`src/rtl/cpu_board_pkg.sv`:
```
// Shared encodings for the CPU board front end: debounce states, button bit
// positions and the browse-index width.
package cpu_board_pkg;

    localparam int unsigned IDX_W   = 4;
    localparam int unsigned NUM_BTN = 5;

    localparam int unsigned BTN_UP    = 0;
    localparam int unsigned BTN_DOWN  = 1;
    localparam int unsigned BTN_LEFT  = 2;
    localparam int unsigned BTN_RIGHT = 3;
    localparam int unsigned BTN_MID   = 4;

    typedef enum logic [1:0] {
        IDLE    = 2'b00,
        WAIT_HI = 2'b01,
        PRESSED = 2'b10,
        WAIT_LO = 2'b11
    } db_state_t;

endpackage

```
`src/rtl/debounce_fsm.sv`:
```
// One push-button: 2-flop synchroniser, stability counter and press/release FSM
// producing a clean level and a single-cycle press pulse.
module debounce_fsm
    import cpu_board_pkg::*;
#(
    parameter int unsigned DEBOUNCE_MAX = 1_000_000
) (
    input  logic clk,
    input  logic rst_n,
    input  logic raw,
    output logic level,
    output logic pulse
);

    localparam int unsigned     CNT_W    = (DEBOUNCE_MAX > 1) ? $clog2(DEBOUNCE_MAX) : 1;
    localparam logic [CNT_W-1:0] CNT_LAST = CNT_W'(DEBOUNCE_MAX - 1);

    logic             sync_meta;
    logic             sync;
    db_state_t        state;
    db_state_t        state_nxt;
    logic [CNT_W-1:0] cnt;
    logic [CNT_W-1:0] cnt_nxt;
    logic             level_nxt;
    logic             pulse_nxt;

    // Pads are asynchronous to the clock.
    always_ff @(posedge clk or negedge rst_n) begin
        if (!rst_n) begin
            sync_meta <= 1'b0;
            sync      <= 1'b0;
        end else begin
            sync_meta <= raw;
            sync      <= sync_meta;
        end
    end

    always_ff @(posedge clk or negedge rst_n) begin
        if (!rst_n) begin
            state <= IDLE;
            cnt   <= '0;
            level <= 1'b0;
            pulse <= 1'b0;
        end else begin
            state <= state_nxt;
            cnt   <= cnt_nxt;
            level <= level_nxt;
            pulse <= pulse_nxt;
        end
    end

    always_comb begin
        state_nxt = state;
        cnt_nxt   = cnt;
        level_nxt = level;
        pulse_nxt = 1'b0;
        case (state)
            IDLE: begin
                if (sync) begin
                    state_nxt = WAIT_HI;
                    cnt_nxt   = '0;
                end
            end
            WAIT_HI: begin
                if (!sync) begin
                    state_nxt = IDLE;
                    cnt_nxt   = '0;
                end else if (cnt == CNT_LAST) begin
                    state_nxt = PRESSED;
                    cnt_nxt   = '0;
                    level_nxt = 1'b1;
                    pulse_nxt = 1'b1;
                end else begin
                    cnt_nxt = cnt + CNT_W'(1);
                end
            end
            PRESSED: begin
                if (!sync) begin
                    state_nxt = WAIT_LO;
                    cnt_nxt   = '0;
                end
            end
            WAIT_LO: begin
                // A short dip while held is treated as bounce; no new pulse.
                if (sync) begin
                    state_nxt = PRESSED;
                    cnt_nxt   = '0;
                end else if (cnt == CNT_LAST) begin
                    state_nxt = IDLE;
                    cnt_nxt   = '0;
                    level_nxt = 1'b0;
                end else begin
                    cnt_nxt = cnt + CNT_W'(1);
                end
            end
            default: begin
                state_nxt = IDLE;
                cnt_nxt   = '0;
                level_nxt = 1'b0;
            end
        endcase
    end

endmodule

```
`src/rtl/button_nav.sv`:
```
// Board input stage: debounces the five buttons and keeps the 0..IDX_MAX
// data-memory browse index stepped by the left/right press pulses.
module button_nav
    import cpu_board_pkg::*;
#(
    parameter int unsigned DEBOUNCE_MAX = 1_000_000,
    parameter int unsigned IDX_MAX      = 9
) (
    input  logic               CLK_in,
    input  logic               reset,
    input  logic               button_up,
    input  logic               button_down,
    input  logic               button_left,
    input  logic               button_right,
    input  logic               button_middle,
    output logic [NUM_BTN-1:0] btn_level,
    output logic [NUM_BTN-1:0] btn_pulse,
    output logic [IDX_W-1:0]   idx,
    output logic [31:0]        i
);

    localparam logic [IDX_W-1:0] IDX_TOP = IDX_W'(IDX_MAX);

    logic [NUM_BTN-1:0] raw;
    logic [IDX_W-1:0]   idx_nxt;
    logic               step_r;
    logic               step_l;

    always_comb begin
        raw            = '0;
        raw[BTN_UP]    = button_up;
        raw[BTN_DOWN]  = button_down;
        raw[BTN_LEFT]  = button_left;
        raw[BTN_RIGHT] = button_right;
        raw[BTN_MID]   = button_middle;
    end

    for (genvar b = 0; b < NUM_BTN; b++) begin : g_btn
        debounce_fsm #(
            .DEBOUNCE_MAX(DEBOUNCE_MAX)
        ) u_db (
            .clk  (CLK_in),
            .rst_n(reset),
            .raw  (raw[b]),
            .level(btn_level[b]),
            .pulse(btn_pulse[b])
        );
    end

    assign step_r = btn_pulse[BTN_RIGHT];
    assign step_l = btn_pulse[BTN_LEFT];

    // Opposing pulses in the same cycle cancel.
    always_comb begin
        idx_nxt = idx;
        if (step_r && !step_l) begin
            idx_nxt = (idx == IDX_TOP) ? '0 : idx + IDX_W'(1);
        end else if (step_l && !step_r) begin
            idx_nxt = (idx == '0) ? IDX_TOP : idx - IDX_W'(1);
        end
    end

    always_ff @(posedge CLK_in or negedge reset) begin
        if (!reset) begin
            idx <= '0;
        end else begin
            idx <= idx_nxt;
        end
    end

    assign i = {24'h0, 2'b00, idx, 2'b00};

endmodule

```
`config.mk`:
```
export PLATFORM = asap7
export DESIGN_NAME = button_nav
export DESIGN_NICKNAME = d
export VERILOG_FILES = /design/src/rtl/cpu_board_pkg.sv /design/src/rtl/debounce_fsm.sv /design/src/rtl/button_nav.sv
export SDC_FILE = /design/constraint.sdc
export NUM_CORES = 1
export LEC_CHECK = 0
export BUFFER_PORTS_ARGS = -buffer_cell BUFx3_ASAP7_75t_R
export CAP_MARGIN = 5
export CORE_ASPECT_RATIO = 1.5
export CORE_UTILIZATION = 41
export CORNER = BC
export CTS_BUF_LIST = BUFx8_ASAP7_75t_R
export DETAILED_ROUTE_END_ITERATION = 8
export HOLD_SLACK_MARGIN = 2.0
export PLACE_DENSITY_LB_ADDON = 0.2
export SLEW_MARGIN = 30
export SYNTH_ARGS = -nofsm -noshare
export SYNTH_HDL_FRONTEND = slang
export SYNTH_SLANG_ARGS = --single-unit
```
`constraint.sdc`:
```
# times in ps, capacitances in fF
create_clock -name CLK_in -period 755 [get_ports CLK_in]
set_clock_uncertainty 15 [all_clocks]
set_input_delay 75.5 -clock CLK_in [delete_from_list [all_inputs] [get_ports CLK_in]]
set_output_delay 75.5 -clock CLK_in [all_outputs]
set_load 1 [all_outputs]
```
==> summary.txt, run 1 <==
Run status
  – Outcome: finished clean

Logic synthesis
  – Yosys cell types: 43
  – YS warnings: 1
  – Seq cells post-synth: 134
  – Count leader, synth: DFFASRHQNx1
  – Ys flop type: DFFASRHQNx1
  – Async SR Flop Fraction: 100%
  – Top post-synthesis cells by count: 134 x DFFASRHQNx1, 96 x INVx1, 67 x AO21x1
  – Mean Syn Cell Area: roughly 0.14 sq um
  – Area leader, netlist: DFFASRHQNx1
  – Area contributors post-synth: DFFASRHQNx1 46%, AO21x1 5.3%, OAI21x1 4.5%, OR3x1 4.4%, INVx1 3.8%
  – Post-Syn Instances: between 700 and 800
  – Sequential-to-total area share from yosys stat: between 40% and 50%
  – Post-synth top area share: between 40 and 50%
  – Post-synthesis cell area: around 110 sq um

Drt
  – Antenna Nets Post-Route: 0
  – Drt first pass iters: 4
  – Initial detailed-routing violation count: between 100 and 150
  – Post-route DRC: 0
  – Via density: ~6.6
  – WL final: about 1800 microns
  – Via Count: about 7.2k
  – WL/cell: 1.68 microns

Die
  – Chip Height: ~22 microns
  – Initial core utilization: a little over two fifths
  – Die area: approximately 340 sq um
  – Core area: around 260 sq um
  – FP Rows: between 70 and 80
  – Die width: between 15 and 20 microns
  – IO Count: 53

Layout
  – Non-Filler Instances: roughly 1.1k
  – # nets final: just over 900
  – Final Instance Area: about 120 sq um
  – Layout cell share with drive strength beyond 1: between 10% and 20%
  – Synth-to-Final Area Change: 11.6%
  – Final core occ: between 40 and 50%
  – N_diodes: 0

Timing
  – Hold Vio Cnt, Final: 0
  – TNS Setup: 0 ps
  – RSZ-0062 raised after global routing: no
  – WHS: ~9.1 ps
  – Final setup margin: 472 ps
  – # setup viols final: 0
  – Slew headroom: a little over a third
  – Peak Freq: roughly 3.5 GHz
  – Period utilisation layout: between 30% and 40%
  – Min cycle time layout: 283 ps
  – Worst-Margin Slew: 206 ps
  – Slew Limit Fails: 0

Pwr
  – Maximum VDD drop: 1.36 mV
  – Pwr/cell area: between 3000 and 4000 mW/mm^2
  – Leakage power: roughly 56 nW
  – Pwr Total: 0.449 mW

Placed design
  – Placed cell area: roughly 120 sq um
  – Routability cong.: roughly 0.55
  – Number of port buffers: 24
  – HPWL after detailed placement: about 1300 microns
  – Placed insts: roughly 1.1k
  – Worst slack at placement: 477 ps

Hold path
  – Hold crit path type: input port to flip-flop

Critical path
  – Buf+Inv Stages, Crit Path: 0
  – Crit path cell chain: OR5x1 > OR3x1 > OR3x1 > OR2x2 > OAI21x1 > AND2x2
  – CP peak stage delay: 63 ps
  – Critical Path Start Type: flip-flop
  – Slowest cell on the critical path: OR5x1
  – Setup CP Type: flip-flop to flip-flop
  – Critical path's top delay family: simple AND/OR/NAND/NOR gates
  – CP dominant cell by count: OR3x1
  – Max FO, Critical Path: 11
  – Critical Path RT: around 770 ps
  – Crit end category: flip-flop
  – Critical path data arrival time: approximately 300 ps

Global route
  – Vias in the first global route: 6970
  – Total grt overflow: 0
  – Largest net degree at the start of global routing: 70
  – First-pass GRT wire length: a little over 3000 microns
  – Total Routing Usage GR: under 10%

Clock tree
  – Clock sinks: around 130
  – Root Buffer: BUFx8
  – Postcts setup bufs: 0
  – CTS Buffer Depth: 2
  – Register clock-pin slew on the reported worst setup and hold paths: roughly 13 ps
  – CTS tree: done
  – Hold-fix buffers at CTS: 0
  – Clock Latency Late Sink: roughly 48 ps
  – Resized cells post-CTS: 0
  – CTS Buf Count: 17
  – CTS HTree Levels: 4

Flow run
  – Max-cap violations: 0
==> final timing paths <==
check                                                  start                                 to  slack, ps  cells past startpoint
min in group asynchronous                              reset   g_btn[0].u_db.cnt[2]$_DFFE_PN0P_         24                      1
min reg2reg                g_btn[3].u_db.sync_meta$_DFF_PN0_       g_btn[3].u_db.sync$_DFF_PN0_         15                      1
max reg2reg                 g_btn[3].u_db.cnt[0]$_DFFE_PN0P_  g_btn[3].u_db.cnt[17]$_DFFE_PN0P_        472                      6
min                                             button_right  g_btn[3].u_db.sync_meta$_DFF_PN0_          9                      1
max                         g_btn[3].u_db.cnt[0]$_DFFE_PN0P_  g_btn[3].u_db.cnt[17]$_DFFE_PN0P_        472                      6
max in group asynchronous                              reset   g_btn[2].u_db.cnt[2]$_DFFE_PN0P_        579                      2
==> cell usage in the layout, fill, tap and decap left out, types with 32 or more instances in the layout <==
cell	n
INVx1	96
OR2x2	32
OR3x1	55
DFFASRHQNx1	134
OA21x2	35
NAND2x1	34
TIEHIx1	134
AND3x1	35
OAI21x1	42
OR4x1	36
AO21x1	67
==> power breakdown <==
part           switching (mW)  total, mW  internal (mW)  leakage [nW]
Sequential            0.00911      0.173          0.164          13.7
Combinational          0.0305     0.0465         0.0160          38.7
Clock                   0.109      0.230          0.121          3.56
Total                   0.148      0.449          0.301          56.0
==> sequential cells by signal, summed over array words and instances, names as in the netlist <==
name                  count
g_btn.u_db.sync_meta      5
g_btn.u_db.pulse          5
idx                       4
g_btn.u_db.cnt          100
g_btn.u_db.state         10
g_btn.u_db.sync           5
g_btn.u_db.level          5
==> kinds of logic after synthesis <==
logic type / share of synthesized area (%)
xor gates and xnor gates: 2.35
DFF: 46.3
and+or+nand+nor: 23.8
AOI/OAI and AO/OA: 19.0
other: 0.0798
buffers and inverters: 8.38
==> per-layer routing <==
| layer | wire, microns | GRT usage (%) | part of all wire (%) | vias up |
|---|---|---|---|---|
| M5 | 38 | 1.89 | 2.1 | 0 |
| M7 | 0 | 0 | 0 | - |
| M6 | 0 | 0 | 0 | 0 |
| M3 | 1010 | 15.3 | 55 | 234 |
| M1 | - | - | - | 2810 |
| M4 | 112 | 2.09 | 6.1 | 39 |
| M2 | 669 | 13.9 | 37 | 4129 |
==> cell type report <==
type | count | area, sq um
flip-flops and latches | 134 | 50.8
clock buffers | 19 | 3.32
repair buffers | 25 | 2.19
inverters | 96 | 4.20
fillers | 1421 | 139
multi-input cells | 490 | 49.6
tie cells | 162 | 7.09
well taps | 146 | 4.26
clock inverters | 13 | 0.977
Power figures use the tool's default switching activity.
==> run 2: changes to the inputs <==
==> constraint.sdc (replaced) <==
# times in ps, capacitances in fF
create_clock -name CLK_in -period 235 [get_ports CLK_in]
set_clock_uncertainty 15 [all_clocks]
set_input_delay 23.5 -clock CLK_in [delete_from_list [all_inputs] [get_ports CLK_in]]
set_output_delay 23.5 -clock CLK_in [all_outputs]
set_load 1 [all_outputs]
==> run 2 against run 1 <==
Effect of this change:
- the flow now finishes with violations (setup timing)
- register-to-register slack worse by 470 ps
- flip-flop and latch count stayed put
- global-route usage up 0.63 points
- clock-buffer cell count is 1 lower
- maximum frequency is 20% higher
- critical path depth unchanged
- worst hold slack got worse by 4.1 ps
- cell area up 12%
- critical path type unchanged
- largest cell class unchanged
- highest routed layer unchanged
==> summary.txt, run 2 (synthesis results as in run 1) <==
Clock tree
  – Clock Latency Late Sink: 50 ps (was 48 ps)
  – Clock sinks: 134 (unchanged)
  – CTS tree: done (unchanged)
  – Root Buffer: BUFx8 (unchanged)
  – CTS Buf Count: 17 (unchanged)
  – Register clock-pin slew on the reported worst setup and hold paths: 13 ps (about the same)
  – CTS Buffer Depth: 2 (unchanged)
  – CTS HTree Levels: 4 (unchanged)

Timing
  – Slew headroom: 64.4% (was 35.8%)
  – # setup viols final: 1 (was 0)
  – Slew Limit Fails: 0 (unchanged)
  – WHS: 5.05 ps (was 9.12 ps)
  – Min cycle time layout: 236 ps (was 283 ps)
  – Final setup margin: -1.44 ps (was 472 ps)
  – Hold Vio Cnt, Final: 0 (unchanged)
  – Peak Freq: 4.23 GHz (was 3.53 GHz)
  – RSZ-0062 raised after global routing: yes (was no)
  – Period utilisation layout: 101% (was 37.5%)
  – Worst-Margin Slew: 114 ps (was 206 ps)

Hold path
  – Hold crit path type: input port to flip-flop (unchanged)
  – Hold EP: g_btn[2].u_db.sync_meta$_DFF_PN0_ (was g_btn[3].u_db.sync_meta$_DFF_PN0_)
  – Hold Startpoint: button_left (was button_right)
  – Hold depth: 5 (was 1)

Layout
  – Synth-to-Final Area Change: 24.9% (was 11.6%)
  – Max reg flops: 100 (unchanged)
  – Final Instance Area: 137 sq um (was 122 sq um)
  – Filler Cell Count: 1404 (was 1421)
  – Most common cell after layout, fill and taps aside: BUFx3
  – Layout cell share with drive strength beyond 1: 31.5% (was 19.0%)
  – Most frequent cells in the layout: 144 x BUFx3, 134 x DFFASRHQNx1, 134 x TIEHIx1 (was 134 x DFFASRHQNx1, 134 x TIEHIx1, 96 x INVx1)
  – Largest Register: g_btn.u_db.cnt (unchanged)
  – N_diodes: 0 (unchanged)
  – Biggest regs: g_btn.u_db.cnt x100, g_btn.u_db.state x10 (unchanged)
  – # nets final: 1091 (was 933)

Drt
  – Antenna Nets Post-Route: 0 (unchanged)
  – Via density: 6.34 (was 6.65)
  – Via Count: 7878 (was 7212)
  – WL final: 1990 microns (was 1830 microns)
  – Initial detailed-routing violation count: 133 (was 146)
  – WL/cell: 1.60 microns (was 1.68 microns)
  – Drt first pass iters: 4 (unchanged)
  – Post-route DRC: 0 (unchanged)

Flow run
  – Max-cap violations: 0 (unchanged)

Pwr
  – Maximum VDD drop: 5.05 mV (was 1.36 mV)
  – Leakage power: 76.0 nW (was 56.0 nW)
  – Pwr/cell area: 11000 mW/mm^2 (was 3670 mW/mm^2)

Critical path
  – Max FO, Critical Path: 3 (was 11)
  – R2R Setup Slk: -1 ps (was 472 ps)
  – Crit path cell chain: OR5x1 > OR4x1 > OR3x2 > OR5x1 > XOR2x2 > AND2x4 (was OR5x1 > OR3x1 > OR3x1 > OR2x2 > OAI21x1 > AND2x2)
  – Critical Path RT: 254 ps (was 773 ps)
  – Worst r2r path cells: 6 (unchanged)
  – Crit end category: flip-flop (unchanged)
  – R2r endpoint: g_btn[0].u_db.cnt[19]$_DFFE_PN0P_ (was g_btn[3].u_db.cnt[17]$_DFFE_PN0P_)
  – Slowest cell on the critical path: DFFASRHQNx1 (was OR5x1)
  – Critical path data arrival time: 256 ps (was 302 ps)
  – Setup CP Type: flip-flop to flip-flop (unchanged)
  – CP dominant cell by count: OR5x1 (was OR3x1)
  – Critical Path Start Type: flip-flop (unchanged)
  – CP peak stage delay: 46 ps (was 63 ps)
  – R2R Path Start: g_btn[0].u_db.cnt[10]$_DFFE_PN0P_ (was g_btn[3].u_db.cnt[0]$_DFFE_PN0P_)

Die
  – Die width: 15.4 microns (unchanged)
  – Core area: 262 sq um (unchanged)
  – Chip Height: 22.0 microns (unchanged)
  – IO Count: 53 (unchanged)
  – FP Rows: 73 (unchanged)
  – Die area: 338 sq um (unchanged)
  – Initial core utilization: 41.9% (unchanged)

Global route
  – Total Routing Usage GR: 7.47% (was 6.84%)
  – Total grt overflow: 0 (unchanged)
  – First-pass GRT wire length: 3330 microns (was 3070 microns)
  – Largest net degree at the start of global routing: 34 (was 70)
  – Vias in the first global route: 7469 (was 6970)

Run status
  – Failing checks: setup timing
  – Outcome: complete, but fails checks (was finished clean)

Placed design
  – Number of port buffers: 24 (unchanged)
  – Placed cell area: 129 sq um (was 118 sq um)
  – HPWL after detailed placement: 1430 microns (was 1300 microns)
  – Routability cong.: 0.561 (was 0.549)
-- run 2: worst max-delay path by stage --
stage	start	to	slack, ps	cells after the start
2_1_floorplan	g_btn[0].u_db.cnt[0]$_DFFE_PN0P_	g_btn[0].u_db.cnt[19]$_DFFE_PN0P_	-26	7
3_3_place_gp	g_btn[0].u_db.cnt[9]$_DFFE_PN0P_	g_btn[0].u_db.cnt[19]$_DFFE_PN0P_	-9	6
3_5_place_dp	g_btn[0].u_db.cnt[9]$_DFFE_PN0P_	g_btn[0].u_db.cnt[19]$_DFFE_PN0P_	-12	6
4_1_cts	g_btn[0].u_db.cnt[10]$_DFFE_PN0P_	g_btn[0].u_db.cnt[19]$_DFFE_PN0P_	-0.2	6
5_1_grt	g_btn[0].u_db.cnt[10]$_DFFE_PN0P_	g_btn[0].u_db.cnt[19]$_DFFE_PN0P_	-6	6
6_report	g_btn[0].u_db.cnt[10]$_DFFE_PN0P_	g_btn[0].u_db.cnt[19]$_DFFE_PN0P_	-1	6
-- run 2: critical path, delay by kind of cell, from the launching register on --
| kind | cells | cell delay (ps) |
|---|---|---|
| AND/OR/NAND/NOR | 5 | 136 |
| flip-flops | 1 | 46 |
| XOR/XNOR | 1 | 25 |
-- run 2: power by group --
group,switching [mW],total [mW],internal (mW)
Clock,0.370,0.750,0.380
Combinational,0.127,0.219,0.0917
Sequential,0.0118,0.537,0.526
Total,0.510,1.51,0.997
-- run 2: through the flow --
| step | std cells | setup TNS, ps | power, mW | util [%] | setup slack (ps) |
|---|---|---|---|---|---|
| 6_report | 1243 | -1.44 | 1.51 | 52.3 | -1.44 |
| 5_1_grt | 1243 | -14.2 | 1.56 | 52.3 | -5.60 |
| 4_1_cts | 1231 | -0.242 | 1.52 | 51.9 | -0.242 |
| 3_5_place_dp | 1170 | -18.3 | 0.755 | 49.3 | -11.6 |
| 3_3_place_gp | 1170 | -11.3 | 0.755 | 49.3 | -8.91 |
| 2_1_floorplan | 943 | -253 | 0.702 | - | -25.9 |
-- run 2: cell type report --
class / count / area (sq um) / share of cell area (%)
clock buffer: 18 / 3.15 / 2.30
clock inverter: 14 / 1.40 / 1.02
timing repair buffer: 183 / 16.3 / 11.9
multi-input combinational: 490 / 49.8 / 36.3
tie: 162 / 7.09 / 5.17
sequential: 134 / 50.8 / 37.1
tap: 146 / 4.26 / 3.11
inverter: 96 / 4.21 / 3.08
-- run 2: metal layers --
metal	GRT usage, %	part of all wire (%)	up-vias	routed length, microns
M2	15.9	38	4451	764
M5	2.00	1.9	0	37
M7	0	0	-	0
M3	16.0	54	271	1070
M1	-	-	3125	-
M4	2.57	6.1	31	122
M6	0	0	0	0
-- run 2: what timing repair did --
action | CTS | global route
setup endpoints to repair | 11 | 20
gates resized for setup | 3 | 6
setup buffers | 3 | 11
endpoints found under the hold margin | 36 | 1
pin swaps | 6 | 19
gates cloned | 0 | 1
hold buffers | 26 | 1
==> run 3: changes to the inputs <==
--- a/config.mk
+++ b/config.mk
@@ -5,7 +5,7 @@
 export SDC_FILE = /design/constraint.sdc
 export NUM_CORES = 1
 export LEC_CHECK = 0
-export BUFFER_PORTS_ARGS = -buffer_cell BUFx3_ASAP7_75t_R
+export BUFFER_PORTS_ARGS = -buffer_cell BUFx2_ASAP7_75t_R
 export CAP_MARGIN = 5
 export CORE_ASPECT_RATIO = 1.5
 export CORE_UTILIZATION = 41
==> run 3 against run 2 <==
Effect of this change:
- the run now ends clean
- combinational power is 2% lower
- die area stayed put
- non-clock buffer count is 4 lower
- critical path depth stayed put
- via count is 0.10% lower
- largest cell class unchanged
==> summary.txt, run 3 (synthesis results as in run 1) <==
Run status
  – Outcome: finished clean (was complete, but fails checks)

Die
  – Initial core utilization: 41.9% (unchanged)
  – Chip Height: 22.0 microns (unchanged)
  – FP Rows: 73 (unchanged)
  – Core area: 262 sq um (unchanged)
  – IO Count: 53 (unchanged)
  – Die area: 338 sq um (unchanged)
  – Die width: 15.4 microns (unchanged)

Critical path
  – Worst r2r path cells: 6 (unchanged)
  – Slowest cell on the critical path: OR5x2 (was DFFASRHQNx1)
  – Critical path data arrival time: 264 ps (was 256 ps)
  – Setup CP Type: flip-flop to flip-flop (unchanged)
  – Critical path's top delay family: simple AND/OR/NAND/NOR gates (unchanged)
  – Crit end category: flip-flop (unchanged)
  – CP peak stage delay: 45 ps (was 46 ps)
  – Critical Path Start Type: flip-flop (unchanged)
  – Max FO, Critical Path: 16 (was 3)
  – Buf+Inv Stages, Crit Path: 0 (unchanged)
  – Critical path depth: 6 (unchanged)
  – R2R Setup Slk: 0.9 ps (was -1 ps)
  – Critical Path RT: 265 ps (was 254 ps)
  – Crit path cell chain: OR5x2 > OR5x1 > OR3x2 > AND2x4 > AO21x1 > AO22x2 (was OR5x1 > OR4x1 > OR3x2 > OR5x1 > XOR2x2 > AND2x4)
  – R2r endpoint: g_btn[2].u_db.cnt[11]$_DFFE_PN0P_ (was g_btn[0].u_db.cnt[19]$_DFFE_PN0P_)
  – R2R Path Start: g_btn[2].u_db.cnt[4]$_DFFE_PN0P_ (was g_btn[0].u_db.cnt[10]$_DFFE_PN0P_)

Layout
  – Filler Cell Count: 1451 (was 1404)
  – Synth-to-Final Area Change: 24.1% (was 24.9%)
  – Non-Filler Instances: 1241 (was 1243)
  – Largest Register: g_btn.u_db.cnt (unchanged)
  – Layout cell share with drive strength beyond 1: 31.1% (was 31.5%)
  – # nets final: 1089 (was 1091)
  – Most frequent cells in the layout: 134 x DFFASRHQNx1, 134 x TIEHIx1, 126 x BUFx3 (was 144 x BUFx3, 134 x DFFASRHQNx1, 134 x TIEHIx1)
  – Max reg flops: 100 (unchanged)
  – Biggest regs: g_btn.u_db.cnt x100, g_btn.u_db.state x10 (unchanged)
  – N_diodes: 0 (unchanged)

Placed design
  – Placed insts: 1169 (was 1170)
  – Number of port buffers: 24 (unchanged)
  – Routability cong.: 0.549 (was 0.561)
  – HPWL after detailed placement: 1440 microns (was 1430 microns)

Clock tree
  – Root Buffer: BUFx8 (unchanged)
  – CTS Buffer Depth: 2 (unchanged)
  – CTS HTree Levels: 4 (unchanged)
  – CTS Buf Count: 17 (unchanged)
  – Clock sinks: 134 (unchanged)
  – Register clock-pin slew on the reported worst setup and hold paths: 14 ps (was 13 ps)
  – CTS tree: done (unchanged)
  – Clock Latency Late Sink: 50 ps (about the same)

Pwr
  – Leakage power: 75.1 nW (was 76.0 nW)
  – Pwr/cell area: 10900 mW/mm^2 (was 11000 mW/mm^2)
  – Pwr Total: 1.49 mW (was 1.51 mW)
  – Maximum VDD drop: 4.98 mV (was 5.05 mV)

Global route
  – First-pass GRT wire length: 3370 microns (was 3330 microns)
  – Total Routing Usage GR: 7.62% (was 7.47%)
  – Total grt overflow: 0 (unchanged)
  – Vias in the first global route: 7634 (was 7469)
  – Largest net degree at the start of global routing: 34 (unchanged)

Drt
  – Initial detailed-routing violation count: 204 (was 133)
  – Via Count: 7870 (was 7878)
  – Via density: 6.34 (about the same)
  – WL final: 2010 microns (was 1990 microns)
  – Post-route DRC: 0 (unchanged)
  – Antenna Nets Post-Route: 0 (unchanged)
  – WL/cell: 1.62 microns (was 1.60 microns)
  – Drt first pass iters: 4 (unchanged)

Timing
  – # setup viols final: 0 (was 1)
  – Worst-Margin Slew: 81.3 ps (was 114 ps)
  – Min cycle time layout: 234 ps (was 236 ps)
  – Hold Vio Cnt, Final: 0 (unchanged)
  – Slew headroom: 74.6% (was 64.4%)
  – TNS Setup: 0 ps (was -1.44 ps)
  – RSZ-0062 raised after global routing: yes (unchanged)
  – WHS: 4.01 ps (was 5.05 ps)
  – Period utilisation layout: 99.6% (was 101%)
  – Slew Limit Fails: 0 (unchanged)
  – Peak Freq: 4.27 GHz (was 4.23 GHz)

Hold path
  – Hold crit path type: input port to async pin (was input port to flip-flop)

Flow run
  – Max-cap violations: 0 (unchanged)
## run 3: changes by cell type in the layout (fill, tap and decap cells not counted), sizes merged
cell	delta
CKINVDC	-1
INV	+2
BUF	-5
OA21	+2
## run 3: how the worst max path moves through the flow
stage	startpoint	endpoint	slack, ps
floorplan	g_btn[0].u_db.cnt[0]$_DFFE_PN0P_	g_btn[0].u_db.cnt[19]$_DFFE_PN0P_	-26
global placement	g_btn[0].u_db.cnt[1]$_DFFE_PN0P_	g_btn[0].u_db.cnt[15]$_DFFE_PN0P_	-6
detailed placement	g_btn[0].u_db.cnt[1]$_DFFE_PN0P_	g_btn[0].u_db.cnt[15]$_DFFE_PN0P_	-8
CTS	g_btn[0].u_db.cnt[3]$_DFFE_PN0P_	g_btn[0].u_db.cnt[6]$_DFFE_PN0P_	0.4
global route	g_btn[0].u_db.cnt[4]$_DFFE_PN0P_	g_btn[0].u_db.cnt[19]$_DFFE_PN0P_	-4
finish	g_btn[2].u_db.cnt[4]$_DFFE_PN0P_	g_btn[2].u_db.cnt[11]$_DFFE_PN0P_	0.9
## run 3: layout make-up
| cell class | instances | area (sq um) | area share (%) |
|---|---|---|---|
| clock inverter | 15 | 1.27 | 0.932 |
| timing repair buffer | 179 | 15.4 | 11.3 |
| clock buffer | 17 | 2.97 | 2.19 |
| tie | 162 | 7.09 | 5.21 |
| tap | 146 | 4.26 | 3.13 |
| multi-input combinational | 492 | 50.1 | 36.8 |
| inverter | 96 | 4.21 | 3.10 |
| sequential | 134 | 50.8 | 37.3 |
## run 3: per-stage QoR
step / instance area, sq um / util [%] / worst slack, ps
after floorplan: 117 / - / -25.9
after global placement: 128 / 49.0 / -6.21
after detailed placement: 128 / 49.0 / -8.20
after CTS: 135 / 51.5 / 0.444
after global routing: 136 / 52.0 / -4.08
final: 136 / 52.0 / 0.904
## run 3: tightest hold or removal path, stage by stage
cell,delay (ps)
BUFx2,10
BUFx2,12
BUFx3,15
BUFx3,29
## run 3: metal layers
metal	GRT usage, %	up-vias	wire (microns)
M7	0	-	0
M6	0	0	0
M5	2.48	0	50
M4	2.14	38	107
M3	16.8	247	1110
M2	15.6	4460	749
M1	-	3125	-
## run 3: repair_timing
action / in CTS / in global routing
setup endpoints to repair: 29 / 27
pin swaps: 6 / 17
hold buffers: 23 / 0
gates cloned: 1 / 1
gates resized for setup: 2 / 4
setup buffers: 5 / 10
hold endpoints to repair: 29 / 0
## run 3: power breakdown
group | total [mW] | leakage [nW] | internal, mW | switching, mW
clock network | 0.735 | 3.52 | 0.363 | 0.372
registers | 0.538 | 13.7 | 0.526 | 0.0118
logic | 0.215 | 57.9 | 0.0888 | 0.127
total | 1.49 | 75.1 | 0.978 | 0.510
